===== config.mk =====
export PLATFORM = ihp-sg13g2
export DESIGN_NAME = noc_writer
export DESIGN_NICKNAME = d
export VERILOG_FILES = /design/src/rtl/noc_writer.sv
export SDC_FILE = /design/constraint.sdc
export NUM_CORES = 1
export LEC_CHECK = 0
export CORE_MARGIN = 17
export CORE_UTILIZATION = 30
export CTS_BUF_LIST = sg13g2_buf_8
export CTS_CLUSTER_SIZE = 7
export DETAILED_ROUTE_END_ITERATION = 10
export DONT_BUFFER_PORTS = 1
export PLACE_DENSITY = 0.56
export SLEW_MARGIN = 0
export SYNTH_ARGS = -nofsm -noshare
export SYNTH_HDL_FRONTEND = slang
export SYNTH_SLANG_ARGS = --single-unit

===== constraint.sdc =====
create_clock -name clk -period 1.5 [get_ports clk]
set_clock_uncertainty 0.1 [all_clocks]
set_input_delay 0.075 -clock clk [delete_from_list [all_inputs] [get_ports clk]]
set_output_delay 0.075 -clock clk [all_outputs]
set_load 0.02 [all_outputs]

===== src/rtl/noc_writer.sv =====
// noc_writer: transmit side of the fabric port.
// It pops flits from the fabric-to-NoC show-ahead FIFO and injects them into the router input.
// Flow control uses one credit counter per virtual channel.
// Each packet is given one VC, chosen round-robin among the VCs that hold credit, and keeps it until its tail.
// Optional feature: define NOC_WRITER_CREDIT_CHECK_EN for a sticky credit/protocol error flag.
module noc_writer #(
  parameter int WIDTH        = 36,
  parameter int NUM_VC       = 2,
  parameter int DEPTH_PER_VC = 8
) (
  input  logic              clk,
  input  logic              rst,
  input  logic [WIDTH-1:0]  i_data_in,
  input  logic              i_empty,
  output logic              o_read_en,
  output logic [WIDTH-1:0]  o_flit_out,
  input  logic [NUM_VC-1:0] i_credits_in,
  output logic              o_credit_err
);

  localparam int VCW = (NUM_VC > 1) ? $clog2(NUM_VC) : 1;
  localparam int CW  = $clog2(DEPTH_PER_VC + 1);
  localparam logic [CW-1:0] CRED_MAX = CW'(DEPTH_PER_VC);
  localparam logic [CW-1:0] CRED_ONE = CW'(32'd1);

  typedef enum logic [0:0] {
    ST_ALLOC = 1'b0,
    ST_SEND  = 1'b1
  } state_t;

  state_t            r_state;
  logic [VCW-1:0]    r_cur_vc;
  logic [CW-1:0]     r_credit [NUM_VC];
  logic [WIDTH-1:0]  r_flit_out;

  logic              w_head;
  logic              w_tail;
  logic              w_alloc_found;
  logic [VCW-1:0]    w_alloc_vc;
  logic              w_cur_has_credit;
  logic              w_state_ok;
  logic              w_send;
  logic [VCW-1:0]    w_send_vc;
  logic [NUM_VC-1:0] w_send_v;
  logic [NUM_VC-1:0] w_at_max;
  logic [WIDTH-1:0]  w_flit;

  assign w_head = i_data_in[WIDTH-2];
  assign w_tail = i_data_in[WIDTH-3];

  // Round-robin scan starting after the last granted VC; first VC with a non-zero registered credit wins.
  always_comb begin
    logic [VCW-1:0] w_v;
    logic           w_hit;
    w_alloc_found = 1'b0;
    w_alloc_vc    = '0;
    w_v           = '0;
    w_hit         = 1'b0;
    for (int i = 1; i <= NUM_VC; i++) begin
      w_v           = VCW'((int'(r_cur_vc) + i) % NUM_VC);
      w_hit         = ~w_alloc_found & (r_credit[w_v] != '0);
      w_alloc_vc    = w_hit ? w_v : w_alloc_vc;
      w_alloc_found = w_alloc_found | w_hit;
    end
  end

  // Pop/emit decision: heads need any credit in ALLOC; stray non-heads are always popped; SEND needs credit on the held VC.
  always_comb begin
    w_cur_has_credit = (r_credit[r_cur_vc] != '0);
    w_state_ok = (r_state == ST_ALLOC) ? (~w_head | w_alloc_found) : w_cur_has_credit;
    o_read_en  = ~rst & ~i_empty & w_state_ok;
    w_send     = o_read_en & ((r_state == ST_SEND) | w_head);
    w_send_vc  = (r_state == ST_ALLOC) ? w_alloc_vc : r_cur_vc;
  end

  // Per-VC send strobes and full-credit flags used by the counters.
  always_comb begin
    w_send_v = '0;
    w_at_max = '0;
    for (int v = 0; v < NUM_VC; v++) begin
      w_send_v[v] = w_send & (w_send_vc == VCW'(v));
      w_at_max[v] = (r_credit[v] == CRED_MAX);
    end
  end

  // Outgoing flit: force valid and stamp the VC field; every other bit passes through unchanged.
  always_comb begin
    w_flit                   = i_data_in;
    w_flit[WIDTH-1]          = 1'b1;
    w_flit[WIDTH-4 -: VCW]   = w_send_vc;
  end

  // Credit counters: a send decrements, a return increments, both together cancel, and a return at full credit saturates.
  always_ff @(posedge clk) begin
    if (rst) begin
      for (int v = 0; v < NUM_VC; v++) begin
        r_credit[v] <= CRED_MAX;
      end
    end else begin
      for (int v = 0; v < NUM_VC; v++) begin
        case ({w_send_v[v], i_credits_in[v]})
          2'b10:   r_credit[v] <= r_credit[v] - CRED_ONE;
          2'b01:   r_credit[v] <= w_at_max[v] ? CRED_MAX : (r_credit[v] + CRED_ONE);
          default: r_credit[v] <= r_credit[v];
        endcase
      end
    end
  end

  // Packet FSM with registered flit output; a single-flit packet returns straight to ALLOC.
  always_ff @(posedge clk) begin
    if (rst) begin
      r_state    <= ST_ALLOC;
      r_cur_vc   <= VCW'(NUM_VC - 1);
      r_flit_out <= '0;
    end else begin
      r_flit_out <= w_send ? w_flit : '0;
      case (r_state)
        ST_ALLOC: begin
          if (w_send) begin
            r_cur_vc <= w_alloc_vc;
            r_state  <= w_tail ? ST_ALLOC : ST_SEND;
          end
        end
        ST_SEND: begin
          if (w_send) begin
            r_state <= w_tail ? ST_ALLOC : ST_SEND;
          end
        end
        default: r_state <= ST_ALLOC;
      endcase
    end
  end

  assign o_flit_out = r_flit_out;

`ifdef NOC_WRITER_CREDIT_CHECK_EN
  logic w_discard;
  logic w_overflow;
  logic r_credit_err;

  assign w_discard  = o_read_en & (r_state == ST_ALLOC) & ~w_head;
  assign w_overflow = |(i_credits_in & ~w_send_v & w_at_max);

  // Sticky error: set on a credit return beyond depth or a discarded non-head flit; cleared only by reset.
  always_ff @(posedge clk) begin
    if (rst) begin
      r_credit_err <= 1'b0;
    end else begin
      r_credit_err <= r_credit_err | w_discard | w_overflow;
    end
  end

  assign o_credit_err = r_credit_err;
`else
  assign o_credit_err = 1'b0;
`endif

endmodule


== After elaboration in Yosys (flattened, before gate mapping) ==
Memories as Yosys holds them, arrays and structs flattened. A register that Yosys moved wholly into a read port is not among the register bits.
Cells that the tools add are included.
Cells by class
  bitwise logic cells: 22
  $add $sub $neg: 6
  equal/unequal tests: 6
  shift-type cells: 0
  muxes and demuxes: 39
  $mul: 0
  order comparisons: 0
  divide/modulo/power cells: 0
  reductions and logical operators: 7
Operators with widths (count)
  $mux W36: 1
  $mux W4: 8
  $mux W1: 29
  $reduce_bool A4 Y1: 3
  $or A1 B1 Y1: 9
  $add A4 B1 Y4 const B: 2
  $eq A4 B4 Y1 const B: 2
  $sub A4 B1 Y4 const B: 2
  $not A1 Y1: 7
  $and A1 B1 Y1: 6
  $reduce_or A2 Y1: 3
  $eq A2 B1 Y1 const B: 2
  $eq A2 B2 Y1 const B: 2
  $add A1 B1 Y1 const B: 2
  $pmux W1 S2: 1
  $reduce_and A2 Y1: 1
Storage, ports and cells
  word-level logic and storage cells: 85
  memories: 1
  latch bits: 0
  output and inout port bits: 38
  memory bits (writable): 8
  bits in read-only memories: 0
  flip-flop bits (word level): 38
  input port bits: 41
Memories
  r_credit: words 2, width 4, rd ports 5, clocked after memory_dff 1, write ports 2, line 33  | logic [CW-1:0] r_credit [NUM_VC];

== Depth between registers and ports, before layout ==
Gate-level depths: netlist of run 1.
An unclocked memory read counts as a cell.
  word-level depth: 18
  depth in mapped cells: 8
  gate-level depth less buffers: 7

== Worst setup path before layout of run 1 ==
No wires, ideal clock.
  path type: reg-to-reg
  start: memory r_credit[1][0] (netlist bit)
  end: memory r_credit[1][1] (netlist bit)
  path slack: 145 ps
  cell stages (with the launch flop): 7
  clock period less this slack: 1355 ps
  library setup time: 118 ps
  arrival time: 1137 ps
  data required time: 1282 ps
  cell sequence: dfrbpq_1 > or4_1 > and4_1 > or4_1 > nand2b_2 > mux2_1 > mux2_1
RTL lines (line)
  from (decl): 33

==> results of run 1 <==
-- worst max-delay path by stage --
stage                    from             end  slack [ps]  cells past startpoint
2_1_floorplan  r_credit[1][0]  r_credit[1][1]         140                      6
6_report       r_credit[0][3]  r_credit[1][1]          90                      6
3_5_place_dp   r_credit[1][3]  o_flit_out[11]          10                      9
3_3_place_gp   r_credit[1][1]  r_credit[1][1]         150                      6
4_1_cts        r_credit[0][3]  o_flit_out[11]          60                      8
5_1_grt        r_credit[1][1]       o_read_en           9                      7
-- state kept, by name, summed over array words and instances (netlist names), named ones only --
signal / cells
r_cur_vc: 1
o_flit_out: 36
r_credit: 8
r_state: 1
-- cell usage after synthesis --
library cell  instances
nand2b_1              7
tiehi                 1
a21oi_1              14
inv_1                 4
and4_1                1
o21ai_1              10
nor2b_1               4
inv_2                 1
tielo                 1
nand4_1               3
a21o_1                3
nor2_1               18
or4_1                 2
nand3b_1              1
nor4_1                1
dfrbpq_1             47
nor2_2                1
or2_1                 3
nand3_1               3
buf_1                 5
and2_1               41
nor3_1                9
nand2b_2              1
nand2_1              12
buf_2                 1
mux2_1                6
nor4_2                1
-- timing repair --
action,in CTS,in global routing
pin swaps,0,1
setup buffers,0,2
setup endpoints to repair,1,9
resized for setup,1,3
hold buffers,38,0
gates cloned,0,0
hold endpoints to repair,41,0
-- kinds of logic (layout without fill, tap and decap cells) --
| kind of cell | Yosys count | after routing | share of synthesized area [%] |
|---|---|---|---|
| flops | 47 | 47 | 61.8 |
| simple gates | 108 | 108 | 26.1 |
| compound gates | 27 | 27 | 6.86 |
| buf+inv | 11 | 72 | 2.00 |
| mux | 6 | 6 | 2.92 |
| other cells | 2 | 48 | 0.389 |
-- worst reg2reg max path, stage delays in order, from the launching register on --
cell,delay [ps]
dfrbpq_2,210
nor4_2,240
and4_1,210
or4_1,110
nand2b_2,100
mux2_1,170
mux2_1,160
-- per-stage QoR --
stage | worst slack (ps) | total power, mW
final | 93.9 | 2.73
after global routing | 8.53 | 2.84
after CTS | 56.2 | 2.76
after detailed placement | 14.8 | 1.94
after global placement | 148 | 1.93
after floorplan | 145 | 1.90
-- layout make-up --
class	count	area share [%]
Clock inverter	1	0.108
Multi-Input combinational cell	141	26.8
Timing Repair Buffer	57	15.5
Inverter	5	0.577
Tie cell	48	6.93
Sequential cell	47	45.8
Clock buffer	9	4.22
-- power by group --
part | internal [mW] | switching, mW | total (mW)
Clock | 0.442 | 0.298 | 0.741
Sequential | 1.75 | 0.0397 | 1.79
Combinational | 0.114 | 0.0905 | 0.204
Total | 2.30 | 0.428 | 2.73
-- per-layer routing --
layer | track usage (%) | part of all wire [%] | vias to the layer above
Metal1 | - | - | 871
Metal2 | 12.0 | 54 | 655
Metal3 | 7.59 | 44 | 17
Metal4 | 0.326 | 2.1 | 0
Metal5 | 0 | 0 | -
==> flow_summary.yaml, run 1 <==
status:
  outcome: "completed"
detailed_routing:
  wire_per_inst_um: 23.5
  wl_metal4_um: 149
  vias_per_cell: 5.01
  metal3WireLength_um: 3190
  drt-metal2-wl_um: 3900
  vias: 1543
  drt_iter0_drc: 102
  wirelength_um: 7240
  drc: 0
  ant_nets: 0
  firstDrtPassIters: 4
worst_setup_path:
  worst-path-max-fanout: 5
  crit_slowest_cell: "nor4_2"
  path_cells: "nor4_2 > and4_1 > or4_1 > nand2b_2 > mux2_1 > mux2_1"
  worstPathArrival_ps: 1360
  endpoint_kind: "flip-flop"
  crit_family: "simple AND/OR/NAND/NOR gates"
  critPathBufInv: 0
  crit_required_ps: 1460
  slowest_delay_ps: 240
  r2r_cells: 6
  crit_type: "reg2reg"
  r2r-end: "r_credit[1][1]"
  reg2reg_setup_slack_ps: 90
  cp-start-kind: "flip-flop"
  r2r-start: "r_credit[0][3]"
  crit_path_frequent_cell: "mux2_1"
floorplanning:
  ioPinCount: 79
  dieArea_mm2: 0.0212
  die_h_um: 145
  rows: 28
  start_util_pct: 31.8
  die-width_um: 145
  coreArea_mm2: 0.0117
  tap_cells: 0
hold_path:
  hp-class: "in2reg"
  worstHoldStart: "i_credits_in[0]"
  hold_depth: 4
  worstHoldEndpoint: "r_credit[0][0]"
clocking:
  clk_pin_slew_worst_paths_ps: 30
  cts_tree: "done"
  insertion_delay_ps: 170
  cts_sinks: 47
  htree_levels: 3
  numCtsBuffers: 9
  clockBufferDepth: 2
  clock-root-buffer: "buf_8"
final_layout:
  mostFrequentLayoutCells: "47 x tiehi, 46 x dfrbpq_1, 41 x and2_1"
  nets: 350
  fillers: 715
  layout-drive-gt1-share_pct: 6.82
  final_core_util_pct: 42.9
  multi_input_area_mm2: 0.00135
  mostFrequentLayoutCell: "tiehi"
  diodes: 0
  area_growth_pct: 34.9
  fin_area_mm2: 0.00503
  ff_latch_area_mm2: 0.00230
  instances_no_fill: 308
timing:
  max_freq_mhz: 711
  hold_viol_final: 0
  fin_crit_ps: 1410
  fin_crit_sh_pct: 93.7
  tns_ps: 0
  worst_pin_slew_ps: 297
  finalSetupViolations: 0
  maxSlewViolCount: 0
  hold_ws_ps: 24.6
  rsz0062_at_grt: "false"
  slew_headroom_pct: 88.1
  drv_fanout: 0
flow_run:
  drv_cap: 0
synth:
  syn-instance-count: 201
  yosysSeqAreaShare_pct: 61.8
  ys_top_cells_by_area: "dfrbpq_1 62%, and2_1 10%, nor2_1 3.5%, a21oi_1 3.4%, mux2_1 2.9%"
  yosysTopAreaCellShare_pct: 61.8
  avgSynthCellArea_um2: 18.6
  syn_area_mm2: 0.00373
  ys_warn_count: 1
  ys_types: 27
  yosys_register_bits: 47
  yosys.area.top_type: "dfrbpq_1"
power_and_ir_drop:
  irDropWorstVdd_uv: 7170
  powerDensity_mw_per_mm2: 543
  leakagePower_nw: 449
global_routing:
  grt_max_degree: 9
  overflow: 0
  grt_pass1_wl_um: 11000
  grt_pass1_vias: 1634
  grt_antenna_before_repair: 0
  track_usage_pct: 4.83
placed_design:
  post-dp-hpwl_um: 5370
  placed_area_mm2: 0.00416
  gp_congestion: 0.500
  port_buffers: 0
  dpl.cell_count: 258
Note: power is estimated with default switching activity, not from simulation.
==> inputs of run 2 (changes only) <==
Settings changed: CELL_PAD_IN_SITES_DETAIL_PLACEMENT from default to 0, CELL_PAD_IN_SITES_GLOBAL_PLACEMENT from default to 1, PLACE_DENSITY 0.56 to 0.66.
==> run 2 against run 1 <==
Combinational power is 2% higher. Fmax hardly changed. Utilization is 0.22 points higher. Critical path type unchanged. Critical endpoint is now r_credit[1][3]. Highest routed layer unchanged.
==> flow_summary.yaml, run 2 (synthesized netlist as in run 1, its figures left out) <==
timing:
  hold_viol_final: 0
  worst_pin_slew_ps: 243
  maxSlewViolCount: 0
  fin_crit_ps: 1410
  max_freq_mhz: 711
  hold_ws_ps: 16.5
  rsz0062_at_grt: "false"
  fin_crit_sh_pct: 93.8
  slew_headroom_pct: 90.3
  tns_ps: 0
  drv_fanout: 0
  finalSetupViolations: 0
clocking:
  insertion_delay_ps: 170
  clockBufferDepth: 2
  cts_sinks: 47
  clk_pin_slew_worst_paths_ps: 30
  htree_levels: 3
  clock-root-buffer: "buf_8"
  cts_tree: "done"
  numCtsBuffers: 9
final_layout:
  mostFrequentLayoutCells: "47 x tiehi, 46 x dfrbpq_1, 41 x and2_1"
  diodes: 0
  area_growth_pct: 35.6
  final_core_util_pct: 43.1
  fin_area_mm2: 0.00505
  instances_no_fill: 312
  largest_reg_flops: 36
  mostFrequentLayoutCell: "tiehi"
  layout-drive-gt1-share_pct: 6.73
  nets: 354
global_routing:
  grt_antenna_before_repair: 0
  track_usage_pct: 5.18
  overflow: 0
  grt_pass1_wl_um: 11900
  grt_max_degree: 9
  grt_pass1_vias: 1686
power_and_ir_drop:
  irDropWorstVdd_uv: 20700
  powerDensity_mw_per_mm2: 542
  leakagePower_nw: 447
flow_run:
  drv_cap: 0
detailed_routing:
  vias_per_cell: 5.03
  ant_nets: 0
  drc: 0
  wire_per_inst_um: 24.5
  drt_iter0_drc: 33
  vias: 1568
  drt-metal2-wl_um: 4150
  wl_metal4_um: 84
  firstDrtPassIters: 4
  metal3WireLength_um: 3400
  wirelength_um: 7630
worst_setup_path:
  cp-start-kind: "flip-flop"
  crit_required_ps: 1460
  worst-path-max-fanout: 5
  crit_type: "reg2reg"
  critPathBufInv: 0
  path_cells: "or4_1 > and4_1 > or4_1 > nand2b_2 > mux2_1 > mux2_1"
  endpoint_kind: "flip-flop"
  worstPathArrival_ps: 1360
  crit_family: "simple AND/OR/NAND/NOR gates"
  slowest_delay_ps: 260
  crit_slowest_cell: "or4_1"
floorplanning:
  coreArea_mm2: 0.0117
  die_h_um: 145
  die-width_um: 145
  tap_cells: 0
  dieArea_mm2: 0.0212
  start_util_pct: 31.8
  rows: 28
  ioPinCount: 79
status:
  outcome: "completed"
placed_design:
  gp_congestion: 0.510
  dpl.cell_count: 259
  post-dp-hpwl_um: 5380
  port_buffers: 0
  placed_area_mm2: 0.00417
hold_path:
  hp-class: "in2reg"
-- run 2: changes by cell type in the layout (fill, tap and decap cells not counted), sizes merged --
cell,change
buf,+5
dlygate4sd3,-1
-- run 2: worst min-delay path: cells and delay by family --
kind / cells / cell delay, ps
simple gates: 3 / 100
compound gates: 1 / 80
-- run 2: where the power goes --
group / switching, mW / internal (mW)
combinational: 0.0951 / 0.114
sequential: 0.0383 / 1.75
clock: 0.303 / 0.443
-- run 2: cell type report --
class | instances | area [µm²]
clock buffers | 9 | 212
clock inverters | 1 | 5.44
fillers | 713 | 6680
inverters | 5 | 29.0
multi-input cells | 141 | 1350
flip-flops and latches | 47 | 2300
tie cells | 48 | 348
repair buffers | 61 | 802
-- run 2: final timing paths --
path | start | endpoint | slack [ps] | cells past startpoint
setup / recovery | r_credit[1][2] | r_credit[1][3] | 90 | 6
hold reg to reg | r_state | r_state | 260 | 2
hold / removal | i_credits_in[0] | r_credit[0][1] | 20 | 4
setup reg to reg | r_credit[1][2] | r_credit[1][3] | 90 | 6
-- run 2: what timing repair did --
item,4_1_cts,5_1_grt
hold buffers,37,0
gates resized for setup,0,5
setup buffers,0,6
endpoints found under the hold margin,42,0
endpoints found under the setup margin,0,35
-- run 2: routing by layer --
| metal | vias to the layer above | GRT usage, % | part of all wire, % |
|---|---|---|---|
| Metal1 | 885 | - | - |
| Metal2 | 671 | 13.1 | 54 |
| Metal3 | 12 | 8.20 | 45 |
| Metal4 | 0 | 0 | 1.1 |
| Metal5 | - | 0 | 0 |
-- run 2: stage by stage --
stage / setup WS (ps) / total power [mW]
floorplan: 145 / 1.90
global placement: 100 / 1.94
detailed placement: 83.0 / 1.94
CTS: 50.1 / 2.76
global route: 2.36 / 2.85
finish: 93.1 / 2.74
==> inputs of run 3 (changes only) <==
Settings changed: CORE_UTILIZATION 30 to 49, PLACE_DENSITY 0.66 to 0.94.
==> run 3 against run 2 <==
Critical path depth did not move. Via count rose by 4.1%. Final cell count fell by 2.9%. Critical path type unchanged. Critical endpoint unchanged.
==> flow_summary.yaml, run 3 (synthesized netlist as in run 1, its figures left out) <==
status:
  outcome: "completed"
clocking:
  clock-root-buffer: "buf_8"
  cts_setup_buffers: 0
  clockBufferDepth: 2
  htree_levels: 3
  numCtsBuffers: 9
  cts_sinks: 47
  clk_pin_slew_worst_paths_ps: 30
  cts_tree: "done"
  insertion_delay_ps: 170
detailed_routing:
  firstDrtPassIters: 4
  vias: 1632
  vias_per_cell: 5.39
  ant_nets: 0
  wire_per_inst_um: 24.9
  wirelength_um: 7550
  drt_iter0_drc: 69
  drt-metal2-wl_um: 4160
  drc: 0
  wl_metal4_um: 277
  metal3WireLength_um: 3120
floorplanning:
  die_h_um: 121
  ioPinCount: 79
  die-width_um: 121
  start_util_pct: 51.6
  rows: 22
  dieArea_mm2: 0.0147
  tap_cells: 0
  coreArea_mm2: 0.00722
worst_setup_path:
  path_cells: "nor4_2 > and4_1 > or4_1 > nand2b_2 > mux2_1 > mux2_1"
  crit_slowest_cell: "nor4_2"
  cp-start-kind: "flip-flop"
  crit_family: "simple AND/OR/NAND/NOR gates"
  worstPathArrival_ps: 1330
  worst-path-max-fanout: 5
  endpoint_kind: "flip-flop"
  slowest_delay_ps: 250
  crit_path_frequent_cell: "mux2_1"
  crit_type: "reg2reg"
  critPathBufInv: 0
  crit_required_ps: 1450
timing:
  finalSetupViolations: 0
  maxSlewViolCount: 0
  worst_pin_slew_ps: 288
  slew_headroom_pct: 88.5
  hold_viol_final: 0
  fin_crit_sh_pct: 91.5
  fin_crit_ps: 1370
  rsz0062_at_grt: "false"
  drv_fanout: 0
  fin_ws_ps: 127
  max_freq_mhz: 728
  tns_ps: 0
hold_path:
  hp-class: "in2reg"
placed_design:
  dpl.cell_count: 255
  post-dp-hpwl_um: 4960
  port_buffers: 0
  dpl_worst_slack_ps: 102
  gp_congestion: 0.453
final_layout:
  mostFrequentLayoutCells: "47 x dfrbpq_1, 47 x tiehi, 41 x and2_1"
  area_growth_pct: 33.2
  diodes: 0
  nets: 345
  instances_no_fill: 303
  largest_reg_flops: 36
  layout-drive-gt1-share_pct: 5.28
power_and_ir_drop:
  clock_power_share_pct: 27.2
  powerDensity_mw_per_mm2: 549
  leakagePower_nw: 178
  irDropWorstVdd_uv: 3070
  seq_power_share_pct: 65.4
  switching_share_pct: 15.8
  p_sw_uw: 430
  p_int_mw: 2.30
  pwr-share-comb_pct: 7.4
flow_run:
  drv_cap: 0
global_routing:
  track_usage_pct: 7.14
  grt_max_degree: 9
  overflow: 0
  grt_antenna_before_repair: 0
  grt_pass1_vias: 1624
  grt_pass1_wl_um: 11400
## run 3: cell count changes in the layout (fill, tap and decap cells not counted)
cell | previous run | this run
a21oi_2 | 3 | 1
buf_4 | 3 | 0
buf_1 | 20 | 12
dfrbpq_2 | 1 | 0
a21oi_1 | 11 | 13
dlygate4sd3_1 | 37 | 38
buf_2 | 1 | 2
dfrbpq_1 | 46 | 47
## run 3: power groups by stage
stage                     registers, mW  logic (mW)  clock network, mW
after global routing               1.79       0.225              0.792
after floorplan                    1.80       0.104                  0
final                              1.79       0.202              0.741
after detailed placement           1.80       0.131                  0
after global placement             1.80       0.129                  0
after CTS                          1.79       0.196              0.751
## run 3: per-stage QoR
| stage | area [µm²] | hold WS (ps) | power, mW | utilization [%] |
|---|---|---|---|---|
| floorplan | 4060 | 61.5 | 1.90 | - |
| global placement | 4120 | 35.5 | 1.93 | 57.1 |
| detailed placement | 4120 | 40.1 | 1.93 | 57.1 |
| CTS | 4960 | 2.40 | 2.73 | 68.7 |
| global route | 4970 | 26.4 | 2.81 | 68.7 |
| finish | 4970 | 23.2 | 2.73 | 68.7 |
## run 3: worst register-to-register path, stage delays in order (launching register included)
cell and delay (ps):
dfrbpq_1 190, nor4_2 250, and4_1 210, or4_1 120, nand2b_2 90, mux2_1 160, mux2_1 150
## run 3: per-layer routing
layer / track usage, % / vias to the layer above / part of all wire [%]
Metal1: - / 863 / -
Metal2: 19.6 / 731 / 55
Metal3: 9.93 / 38 / 41
Metal4: 0.226 / 0 / 3.7
Metal5: 0 / - / 0
## run 3: cell type report
| cell class | instances | area (µm²) |
|---|---|---|
| inverter | 5 | 29.0 |
| multi-input combinational | 141 | 1340 |
| timing repair buffer | 52 | 726 |
| fill | 320 | 2260 |
| clock buffer | 9 | 212 |
| sequential | 47 | 2300 |
| tie | 48 | 348 |
| clock inverter | 1 | 5.44 |
## run 3: final timing paths
check                                startpoint             end  slack, ps  cells after the start
worst max-delay path             r_credit[0][2]  r_credit[1][3]        130                      6
worst min-delay path            i_credits_in[0]  r_credit[0][0]         20                      3
worst max register to register   r_credit[0][2]  r_credit[1][3]        130                      6
worst min register to register          r_state         r_state        240                      2
## run 3: repair_timing
item | CTS | global route
resized for setup | 0 | 1
endpoints found under the setup margin | 0 | 7
hold buffers | 38 | 0
endpoints found under the hold margin | 40 | 0
